--- src/rtl/alu_instr_sequencer.sv ---
// Hardwired fetch/execute sequencer for register-to-register ALU instructions; done follows
// the last step by one cycle (unary 6, binary 7, wide 8 cycles from start); stalls in T1 on mem_ready.
module alu_instr_sequencer #(
    parameter int NUM_REGS = 16,
    parameter int ALU_W    = 12
) (
    input  logic                clock,
    input  logic                clr,
    input  logic                start,
    input  logic                mem_ready,
    input  logic [31:0]         ir,
    output logic [NUM_REGS-1:0] Rin,
    output logic [NUM_REGS-1:0] Rout,
    output logic                PCout,
    output logic                PCin,
    output logic                incPC,
    output logic                MARin,
    output logic                MDRread,
    output logic                MDRin,
    output logic                MDRout,
    output logic                IRin,
    output logic                Yin,
    output logic                Zlow_in,
    output logic                Zhigh_in,
    output logic                Zlowout,
    output logic                Zhighout,
    output logic                LOin,
    output logic                HIin,
    output logic [ALU_W-1:0]    ALUin,
    output logic                busy,
    output logic                done,
    output logic                illegal,
    output logic [2:0]          tstate
);

    typedef enum logic [2:0] {
        S_IDLE = 3'd0, S_T0 = 3'd1, S_T1 = 3'd2, S_T2 = 3'd3,
        S_T3   = 3'd4, S_T4 = 3'd5, S_T5 = 3'd6, S_T6 = 3'd7
    } state_t;

    state_t state, state_nxt;
    logic   t1_wait;
    logic   done_nxt;
    logic   illegal_set;

    logic [4:0] opcode;
    logic [3:0] ra, rb, rc;
    logic       is_bin, is_wide, is_unary, bad;
    logic       unused_ir;

    assign opcode    = ir[31:27];
    assign ra        = ir[26:23];
    assign rb        = ir[22:19];
    assign rc        = ir[18:15];
    assign unused_ir = ^ir[14:0];

    assign is_bin   = (opcode <= 5'd12);
    assign is_wide  = (opcode == 5'd13) || (opcode == 5'd14);
    assign is_unary = (opcode == 5'd15) || (opcode == 5'd16);
    // Rc is only an operand for the binary class.
    assign bad = !(is_bin || is_wide || is_unary)
               || (int'(ra) >= NUM_REGS) || (int'(rb) >= NUM_REGS)
               || (is_bin && (int'(rc) >= NUM_REGS));

    function automatic logic [NUM_REGS-1:0] onehot(input logic [3:0] idx);
        logic [NUM_REGS-1:0] v;
        for (int i = 0; i < NUM_REGS; i++) v[i] = (int'(idx) == i);
        return v;
    endfunction

    always_ff @(posedge clock or posedge clr) begin
        if (clr) begin
            state   <= S_IDLE;
            t1_wait <= 1'b0;
            done    <= 1'b0;
            illegal <= 1'b0;
        end else begin
            state   <= state_nxt;
            // Marks T1 stall cycles so the PC update is issued only once.
            t1_wait <= (state == S_T1) && !mem_ready;
            done    <= done_nxt;
            if (illegal_set)
                illegal <= 1'b1;
            else if (state == S_IDLE && start)
                illegal <= 1'b0;
        end
    end

    always_comb begin
        state_nxt   = state;
        done_nxt    = 1'b0;
        illegal_set = 1'b0;
        Rin         = '0;
        Rout        = '0;
        PCout       = 1'b0;
        PCin        = 1'b0;
        incPC       = 1'b0;
        MARin       = 1'b0;
        MDRread     = 1'b0;
        MDRin       = 1'b0;
        MDRout      = 1'b0;
        IRin        = 1'b0;
        Yin         = 1'b0;
        Zlow_in     = 1'b0;
        Zhigh_in    = 1'b0;
        Zlowout     = 1'b0;
        Zhighout    = 1'b0;
        LOin        = 1'b0;
        HIin        = 1'b0;
        ALUin       = '0;
        unique case (state)
            S_IDLE: if (start) state_nxt = S_T0;
            S_T0: begin
                PCout     = 1'b1;
                MARin     = 1'b1;
                incPC     = 1'b1;
                Zlow_in   = 1'b1;
                state_nxt = S_T1;
            end
            S_T1: begin
                MDRread = 1'b1;
                MDRin   = 1'b1;
                if (!t1_wait) begin
                    Zlowout = 1'b1;
                    PCin    = 1'b1;
                end
                if (mem_ready) state_nxt = S_T2;
            end
            S_T2: begin
                MDRout    = 1'b1;
                IRin      = 1'b1;
                state_nxt = S_T3;
            end
            S_T3: begin
                if (bad) begin
                    illegal_set = 1'b1;
                    state_nxt   = S_IDLE;
                end else if (is_unary) begin
                    Rout      = onehot(rb);
                    ALUin     = ALU_W'(opcode);
                    Zlow_in   = 1'b1;
                    Zhigh_in  = 1'b1;
                    state_nxt = S_T4;
                end else begin
                    Rout      = is_bin ? onehot(rb) : onehot(ra);
                    Yin       = 1'b1;
                    state_nxt = S_T4;
                end
            end
            S_T4: begin
                if (is_unary) begin
                    Zlowout   = 1'b1;
                    Rin       = onehot(ra);
                    done_nxt  = 1'b1;
                    state_nxt = S_IDLE;
                end else begin
                    Rout      = is_bin ? onehot(rc) : onehot(rb);
                    ALUin     = ALU_W'(opcode);
                    Zlow_in   = 1'b1;
                    Zhigh_in  = is_wide;
                    state_nxt = S_T5;
                end
            end
            S_T5: begin
                Zlowout = 1'b1;
                if (is_bin) begin
                    Rin       = onehot(ra);
                    done_nxt  = 1'b1;
                    state_nxt = S_IDLE;
                end else begin
                    LOin      = 1'b1;
                    state_nxt = S_T6;
                end
            end
            S_T6: begin
                Zhighout  = 1'b1;
                HIin      = 1'b1;
                done_nxt  = 1'b1;
                state_nxt = S_IDLE;
            end
            default: state_nxt = S_IDLE;
        endcase
    end

    assign busy   = (state != S_IDLE);
    assign tstate = state;

endmodule
--- config.mk ---
export PLATFORM = ihp-sg13g2
export DESIGN_NAME = alu_instr_sequencer
export DESIGN_NICKNAME = d
export VERILOG_FILES = /design/src/rtl/alu_instr_sequencer.sv
export SDC_FILE = /design/constraint.sdc
export NUM_CORES = 1
export LEC_CHECK = 0
export ABC_AREA = 0
export CAP_MARGIN = 20
export CORE_MARGIN = 17
export CORE_UTILIZATION = 30
export CTS_BUF_LIST = sg13g2_buf_8
export CTS_CLUSTER_DIAMETER = 200
export DETAILED_ROUTE_END_ITERATION = 8
export DONT_BUFFER_PORTS = 1
export PLACE_DENSITY = 0.48
export SYNTH_ARGS = -nofsm -noshare
export SYNTH_HDL_FRONTEND = slang
export SYNTH_SLANG_ARGS = --single-unit
export TNS_END_PERCENT = 30
--- constraint.sdc ---
create_clock -name clock -period 1.5 [get_ports clock]
set_input_delay 0.15 -clock clock [delete_from_list [all_inputs] [get_ports clock]]
set_output_delay 0.15 -clock clock [all_outputs]
set_load 0.02 [all_outputs]
==> reports/qor.txt, run 1 <==
Status = complete, no violations
Inst Count DP = 258
Seq pwr share = 0.289
Critical path fanouts, max = 8
Tapcell count = 0
CP Launch Type = flip-flop
Tmin final = 1.41 ns
CTS clk-pin slew, worst paths = 0.02 ns
Clk buf depth = 2
Gpl congestion = 0.565
Yosys warning total = 1
Drt initial violations = 130
Fin util = 0.330
CTS root buffer = buf_8
Metal3 Use GR = 0.110
Worst-Skew Late Latency = 0.12 ns
Standard-cell row count = 24
Sequential area share after synthesis = 0.109
Fraction of layout cells with a size suffix above 1 = 0.0608
Net Sw Frac = 0.440
GRT Residual Overflow = 0
First-pass GRT wire length = 11800 um
Max-slew violations = 0
Clock sink total = 6
Antenna diodes = 0
Nets = 301
Remaining antenna violation count after routing = 0
TritonCTS clock tree = done
Clk pwr share = 0.164
Hold Crit Class = in2reg
Metal4 wire length = 81 um
Final setup fails = 0
Vias = 1781
Slew @ Worst Pin = 0.379 ns
Syn Area/Cell = 10.7 sq um
Internal Pwr Total = 0.647 mW
Critical R2R Launch = tstate[0]$_DFFE_PP0P_
Post-Synthesis Cell Area = 2700 sq um
Layout Skew = 0.000131 ns
Required time worst endpoint = 1.35 ns
Initial Util = 0.315
Via/cell ratio = 6.77
Chip width = 129 um
Grt Metal2 use = 0.142
Die Y = 129 um
GRT Metal4 Usage = 0
Max Cap Viol = 0
Vias in the first global route = 1789
Leading area contributor after synthesis = dfrbpq_1
Initial antenna violation count = 0
Final HPWL DP = 6620 um
Fmax = 0.710 GHz
Area Overhead vs Synth = 4.77%
DRC = 0
Static leakage = 357 nW
Final period util = 0.939
H-tree levels = 1
Peak supply drop = 3540 uV
Total global routing track utilization = 0.0621
Wl on Metal2 = 3760 um
Die area = 16600 sq um
WHS = 0.0883 ns
RSZ-0062 raised after global routing = yes
Pre-antenna DRT Iters = 5
NetSw = 0.509 mW
Metal3 wire len = 3990 um
Core region area = 8580 sq um
Critical Path AT = 1.26 ns
Drt total wl = 7830 um
Synth top area cells = dfrbpq_1, nor3_1, and4_1
Non-Filler Instances = 263
CP startpoint = tstate[1]$_DFFE_PP0P_
Power, Total = 1.16 mW
Synth top area share = 0.109
Mapped Cells = 253
Ports = 101
Max-fanout violation count = 0
Setup CP Type = reg2out
Seq cells post-synth = 6
Hold_sp = mem_ready
Critical path capture point type = output port
Hold Violations, Final = 0
Pwr Density = 409 nW/um^2
CTS Hold Buffers Added = 0
CTS Buf Count = 3
Unique masters post-synth = 33
WL per Instance = 29.8 um
PortBufs = 0
Busiest layer in global routing = Metal2
Largest net degree at the start of global routing = 13
Comb pwr share = 0.546
Max_slew headroom = 0.849
sequential cells by signal (all words and copies together) (netlist names):
name	cells
illegal	1
t1_wait	1
tstate	3
done	1
stage by stage:
step | setup TNS (ns) | worst slack (ns) | cell area [sq um]
after floorplan | 0 | 0.247 | 2740
after detailed placement | 0 | 0.0988 | 2710
after global routing | -0.0320 | -0.0320 | 2830
after global placement | 0 | 0.117 | 2710
final | 0 | 0.0910 | 2830
after CTS | 0 | 0.0275 | 2790
Yosys cell counts, drive strengths merged:
cell / instances
or3: 1
nor3: 28
nand2: 26
and4: 17
and3: 4
tielo: 1
dfrbpq: 6
o21ai: 26
nand3b: 1
nor2b: 8
mux4: 1
a21o: 7
a22oi: 1
and2: 5
nand4: 5
a221oi: 1
nor4: 15
inv: 7
nor2: 13
nand3: 23
mux2: 3
a21oi: 2
or4: 2
buf: 31
nand2b: 14
or2: 3
xnor2: 1
xor2: 1
worst paths after layout:
| check | to | slack [ns] | cells after the start |
|---|---|---|---|
| setup / recovery | Rin[12] | 0.09 | 5 |
| hold / removal | t1_wait$_DFF_PP0_ | 0.09 | 1 |
| setup reg to reg | tstate[2]$_DFFE_PP0P_ | 0.45 | 5 |
| hold reg to reg | illegal$_DFFE_PP0P_ | 0.36 | 2 |
| max in group asynchronous | t1_wait$_DFF_PP0_ | 1.18 | 1 |
| min in group asynchronous | done$_DFF_PP0_ | 0.30 | 1 |
critical path, stage by stage (launching register included):
cell and delay [ns]:
dfrbpq_1 0.20, buf_2 0.17, nand2_1 0.07, o21ai_1 0.28, buf_2 0.19, and4_1 0.23
kinds of logic after synthesis:
group,count (synthesis),share of synthesized area
mux,4,0.0343
simple gates,165,0.594
flops,6,0.109
buf+inv,38,0.111
xor+xnor,2,0.0108
other cells,1,0.00269
compound gates,37,0.138
power groups by stage:
stage / logic, mW / clock network [mW] / registers (mW)
finish: 0.631 / 0.190 / 0.335
global route: 0.702 / 0.197 / 0.343
CTS: 0.631 / 0.192 / 0.336
detailed placement: 0.627 / 0 / 0.337
global placement: 0.624 / 0 / 0.338
floorplan: 0.509 / 0 / 0.339
per-layer routing:
layer   share of wire  vias to the layer above
Metal2           0.48                      831
Metal4          0.010                        0
Metal1              -                      927
Metal5              0                        -
Metal3           0.51                       23
cells in the final DEF (no fill, tap or decap), types with 8 or more instances in the layout:
| master | netlist | layout |
|---|---|---|
| buf_1 | 23 | 26 |
| nand2_1 | 26 | 26 |
| nor2b_1 | 8 | 8 |
| nand3_1 | 23 | 23 |
| nand2b_1 | 13 | 13 |
| nor2_1 | 13 | 13 |
| nor4_1 | 14 | 13 |
| nor3_1 | 28 | 25 |
| and4_1 | 17 | 17 |
| o21ai_1 | 26 | 26 |
cell type report:
class                           count  area (sq um)
Clock buffer                        3          70.8
Fill cell                         625          5750
Inverter                            7          38.1
Multi-Input combinational cell    208          2130
Sequential cell                     6           294
Tie cell                            7          50.8
Timing Repair Buffer               32           243
what timing repair did:
| item | 4_1_cts | 5_1_grt |
|---|---|---|
| setup endpoints to repair | 12 | 13 |
| gates resized for setup | 1 | 4 |
| setup buffers | 0 | 2 |
| endpoints found under the hold margin | 0 | 0 |
No activity file was read; power rests on OpenSTA's default activity.
==> run 2, diff against run 1 <==
Settings changed: PLACE_DENSITY 0.48 to 0.49.
Clock period 1.5 ns to 1.1 ns, I/O delays scaled along.
==> reports/qor.txt, run 2 (synthesis gave the netlist of run 1 again) <==
PortBufs = 0 (unchanged)
Critical Path AT = 1.15 ns (-0.11 ns)
Hold Violations, Final = 0 (unchanged)
Largest net degree at the start of global routing = 13 (unchanged)
Pre-antenna DRT Iters = 4 (-1)
Commonest non-fill, non-tap cells in the layout = buf_1, o21ai_1, nand2_1
Final setup fails = 37 (+37)
CTS Buf Count = 3 (unchanged)
Setup CP Type = reg2out
Ports = 101 (unchanged)
Initial antenna violation count = 0 (unchanged)
Antenna diodes = 0 (unchanged)
TritonCTS clock tree = done
Total global routing track utilization = 0.0669 (+0.00482)
CTS clk-pin slew, worst paths = 0.02 ns (about the same)
Critical path capture point type = output port
Wl on Metal2 = 4290 um (+14%)
Vias in the first global route = 1977 (+11%)
Metal4 wire length = 129 um (+59%)
Vias = 1963 (+10%)
Remaining antenna violation count after routing = 0 (unchanged)
Drt total wl = 8470 um (+8.2%)
WL per Instance = 27.6 um (-7.3%)
Peak supply drop = 7950 uV (+120%)
Area Overhead vs Synth = 28.8%
Fill cell count = 599 (-4.2%)
Hold_sp = mem_ready
Static leakage = 330 nW (-7.6%)
Standard-cell row count = 24 (unchanged)
Hold Crit Class = in2reg
Core region area = 8580 sq um (unchanged)
Post-DP Area = 3240 sq um (+19%)
Post-route cell area = 3480 sq um (+23%)
Max Cap Viol = 0 (unchanged)
Fraction of layout cells with a size suffix above 1 = 0.287 (+0.226)
Critical R2R Launch = tstate[0]$_DFFE_PP0P_
Initial Util = 0.315 (unchanged)
Required time worst endpoint = 0.99 ns (-0.36 ns)
Clock sink total = 6 (unchanged)
Die Y = 129 um (unchanged)
Tmin final = 1.26 ns
Slew @ Worst Pin = 0.344 ns (-0.0346 ns)
Tapcell count = 0 (unchanged)
Nets = 345 (+15%)
Final period util = 1.14
Pwr Density = 551 nW/um^2 (+35%)
Status = finished, violations left
H-tree levels = 1 (unchanged)
GRT Residual Overflow = 0 (unchanged)
Failing checks = negative setup slack
PnR worst setup slack = -0.156 ns (-0.247 ns)
CP Launch Type = flip-flop
Die area = 16600 sq um (unchanged)
Metal3 wire len = 4050 um (+1.6%)
First-pass GRT wire length = 12600 um (+6.9%)
CTS root buffer = buf_8
Commonest non-fill, non-tap cell in the layout = buf_1
Max_slew headroom = 0.863 (+0.0138)
Gpl congestion = 0.575 (+1.8%)
Drt initial violations = 121 (-6.9%)
RSZ-0062 raised after global routing = yes
Clk buf depth = 2 (unchanged)
Area of the multi-input gates = 2220 sq um (+4.3%)
Reg area = 299 sq um (+1.9%)
Max-fanout violation count = 0 (unchanged)
Max-slew violations = 0 (unchanged)
Final HPWL DP = 6990 um (+5.6%)
WHS = 0.0481 ns (-0.0401 ns)
Non-Filler Instances = 307 (+17%)
Inst Count DP = 300 (+16%)
Critical path fanouts, max = 4 (-4)
CTS Hold Buffers Added = 0 (unchanged)
Fmax = 0.796 GHz
Layout Skew = 0.000246 ns (+0.000115 ns)
Worst-Skew Late Latency = 0.12 ns (about the same)
DRC = 0 (unchanged)
Via/cell ratio = 6.39 (-5.6%)
CP startpoint = tstate[0]$_DFFE_PP0P_
Chip width = 129 um (unchanged)
Max reg flops = 3 (unchanged)
-- run 2: layer usage --
metal   vias up  share of wire  GRT usage
Metal2      914           0.51      0.160
Metal1     1013              -          -
Metal3       36           0.48      0.113
Metal5        -              0          0
Metal4        0          0.015          0
-- run 2: worst paths after layout --
check,to,slack (ns),cells past startpoint
worst max register to register,tstate[2]$_DFFE_PP0P_,0.15,9
max in group asynchronous,t1_wait$_DFF_PP0_,0.81,1
worst min-delay path,t1_wait$_DFF_PP0_,0.05,1
min in group asynchronous,tstate[0]$_DFFE_PP0P_,0.27,1
worst min register to register,illegal$_DFFE_PP0P_,0.38,2
worst max-delay path,Rout[15],-0.16,9
-- run 2: repair_timing --
| item | CTS | global route |
|---|---|---|
| endpoints found under the hold margin | 0 | 0 |
| setup endpoints to repair | 38 | 46 |
| pin swaps | 23 | 20 |
| resized for setup | 28 | 15 |
| setup buffers | 1 | 3 |
-- run 2: metrics by stage --
| stage | setup slack (ns) | utilization | TNS [ns] | power (mW) |
|---|---|---|---|---|
| global placement | -0.0784 | 0.377 | -1.19 | 1.51 |
| detailed placement | -0.0787 | 0.377 | -1.80 | 1.52 |
| global route | -0.243 | 0.405 | -7.05 | 2.04 |
| CTS | -0.181 | 0.396 | -4.60 | 1.84 |
| floorplan | -0.0131 | - | -0.132 | 1.22 |
| finish | -0.156 | 0.405 | -4.08 | 1.91 |
-- run 2: worst max-delay path, stage by stage, from the launching register on --
cell and delay, ns:
dfrbpq_2 0.19, buf_8 0.08, nor2_2 0.07, nand2_2 0.06, buf_1 0.07, buf_2 0.07
nand2b_2 0.11, or4_1 0.20, nand3_1 0.06, buf_4 0.11
-- run 2: layout make-up --
class,count,share of cell area
multi-input combinational,208,0.639
timing repair buffer,76,0.229
sequential,6,0.0861
clock buffer,3,0.0203
tie,7,0.0146
inverter,7,0.0110
-- run 2: power breakdown --
group / internal (mW) / switching [mW]
combinational: 0.521 / 0.664
sequential: 0.411 / 0.0461
clock: 0.200 / 0.0716
total: 1.13 / 0.782
==> run 3, diff against run 2 <==
Settings changed: PLACE_DENSITY 0.49 to 0.48, SETUP_SLACK_MARGIN set to 0.05.
Clock period 1.1 ns to 1.6 ns, I/O delays scaled along.
==> reports/qor.txt, run 3 (synthesis gave the netlist of run 1 again) <==
Status = complete, no violations
RSZ-0062 raised after global routing = yes
Final HPWL DP = 6570 um (-6.0%)
Max-fanout violation count = 0 (unchanged)
Non-Filler Instances = 253 (-18%)
Drt total wl = 7770 um (-8.3%)
PortBufs = 0 (unchanged)
Peak supply drop = 3720 uV (-53%)
Slew @ Worst Pin = 0.377 ns (+0.0328 ns)
Area Overhead vs Synth = 0.941%
CP Launch Type = flip-flop
CTS clk-pin slew, worst paths = 0.02 ns (about the same)
Slowest CP cell = or4_1
Critical path capture point type = output port
Hold_sp = mem_ready
Inst Count DP = 250 (-17%)
WHS = 0.0980 ns (+0.0499 ns)
TritonCTS clock tree = done
Final period util = 0.950
Die Y = 129 um (unchanged)
Worst path max stage delay = 0.31 ns (+0.11 ns)
First-pass GRT wire length = 11400 um (-9.5%)
Worst-Skew Late Latency = 0.12 ns (about the same)
Antenna diodes = 0 (unchanged)
Fill cell count = 613 (+2.3%)
Via/cell ratio = 7.00 (+9.5%)
Required time worst endpoint = 1.44 ns (+0.45 ns)
Reg area = 294 sq um (-1.8%)
H-tree levels = 1 (unchanged)
Pwr Density = 385 nW/um^2 (-30%)
Chip width = 129 um (unchanged)
Remaining antenna violation count after routing = 0 (unchanged)
R2R setup slack = 0.43 ns (+0.28 ns)
CP cell instances = inv_1 -> or4_1 -> nor3_1 -> nand2_1 -> nand3_1
Clock sink total = 6 (unchanged)
Fraction of layout cells with a size suffix above 1 = 0.0395 (-0.247)
Min-Delay Path Depth = 1 (unchanged)
GRT Residual Overflow = 0 (unchanged)
Commonest non-fill, non-tap cells in the layout = nor3_1, nand2_1, o21ai_1
Clk buf depth = 2 (unchanged)
Die area = 16600 sq um (unchanged)
Layout Skew = 0.000263 ns (+0.0000175 ns)
CTS root buffer = buf_8
Max Cap Viol = 0 (unchanged)
Reg2Reg Depth = 5 (-4)
Core region area = 8580 sq um (unchanged)
Critical R2R Launch = tstate[1]$_DFFE_PP0P_
Area of the multi-input gates = 2110 sq um (-5.2%)
Critical Path AT = 1.36 ns (+0.21 ns)
Ports = 101 (unchanged)
Static leakage = 367 nW (+11%)
Total global routing track utilization = 0.0607 (-0.00626)
Setup TNS = 0 ns (+4.08 ns)
Postcts setup bufs = 0 (-1)
Max_slew headroom = 0.850 (-0.0131)
Worst R2R End = tstate[2]$_DFFE_PP0P_
Nets = 291 (-16%)
Initial antenna violation count = 0 (unchanged)
Pre-antenna DRT Iters = 4 (unchanged)
Fmax = 0.658 GHz
Max-slew violations = 0 (unchanged)
Vias in the first global route = 1783 (-9.8%)
Hold endpoint = t1_wait$_DFF_PP0_
Largest net degree at the start of global routing = 13 (unchanged)
Fin util = 0.318 (-0.0878)
WL per Instance = 30.7 um (+11%)
Standard-cell row count = 24 (unchanged)
Drt initial violations = 124 (+2.5%)
Max reg flops = 3 (unchanged)
DRC = 0 (unchanged)
Hold Violations, Final = 0 (unchanged)
Gpl congestion = 0.558 (-3.0%)
Initial Util = 0.315 (unchanged)
Commonest non-fill, non-tap cell in the layout = nor3_1
CTS Buf Count = 3 (unchanged)
Critical path fanouts, max = 8 (+4)
Vias = 1771 (-9.8%)
Tmin final = 1.52 ns
Final setup fails = 0 (-100%)
Hold Crit Class = in2reg
Tapcell count = 0 (unchanged)
Setup CP Type = reg2out
[run 3: changes by cell type in the layout (fill, tap and decap cells not counted), moves of 4 or more]
cell,change
a21o_1,+4
a21o_2,-4
nor3_1,+5
buf_4,-15
buf_8,-6
nor3_2,-5
and4_1,+17
and4_2,-17
buf_2,-18
buf_1,-15
[run 3: how the worst max path moves through the flow]
stage,startpoint,to,slack (ns),cells past startpoint
2_1_floorplan,tstate[1]$_DFFE_PP0P_,Rout[12],0.34,7
5_1_grt,tstate[1]$_DFFE_PP0P_,Rout[2],-0.03,6
3_5_place_dp,tstate[2]$_DFFE_PP0P_,Rout[0],0.20,5
3_3_place_gp,tstate[2]$_DFFE_PP0P_,Rout[0],0.20,5
4_1_cts,tstate[2]$_DFFE_PP0P_,Rout[0],0.06,5
6_report,tstate[2]$_DFFE_PP0P_,Rout[15],0.08,5
[run 3: final cells by class]
type / count / share of cell area
repair buffers: 22 / 0.0606
clock buffers: 3 / 0.0260
tie cells: 7 / 0.0186
flip-flops and latches: 6 / 0.108
inverters: 7 / 0.0140
multi-input cells: 208 / 0.773
[run 3: metrics by stage]
step	setup WS (ns)	area (sq um)	total power [mW]
3_5_place_dp	0.196	2640	0.874
4_1_cts	0.0618	2710	1.06
3_3_place_gp	0.197	2640	0.872
5_1_grt	-0.0321	2730	1.13
2_1_floorplan	0.337	2740	0.796
6_report	0.0795	2730	1.05
[run 3: routing by layer]
layer | GRT usage | wire length (um) | vias to the layer above
Metal3 | 0.110 | 4010 | 28
Metal1 | - | - | 907
Metal4 | 0 | 89 | 0
Metal2 | 0.135 | 3670 | 836
Metal5 | 0 | 0 | -
[run 3: what timing repair did]
| item | 4_1_cts | 5_1_grt |
|---|---|---|
| resized for setup | 0 | 3 |
| endpoints found under the setup margin | 0 | 20 |
| hold buffers | 0 | 0 |
[run 3: critical path, delay by kind of cell, from the launching register on]
| family | cells | cell delay [ns] |
|---|---|---|
| and+or+nand+nor | 4 | 0.81 |
| DFF | 1 | 0.25 |
| buffers and inverters | 1 | 0.17 |
[run 3: report_power, final]
part           internal, mW  switching, mW  total, mW
clock network         0.137         0.0419      0.179
logic                 0.168          0.376      0.545
registers             0.277         0.0491      0.326
total                 0.583          0.467       1.05
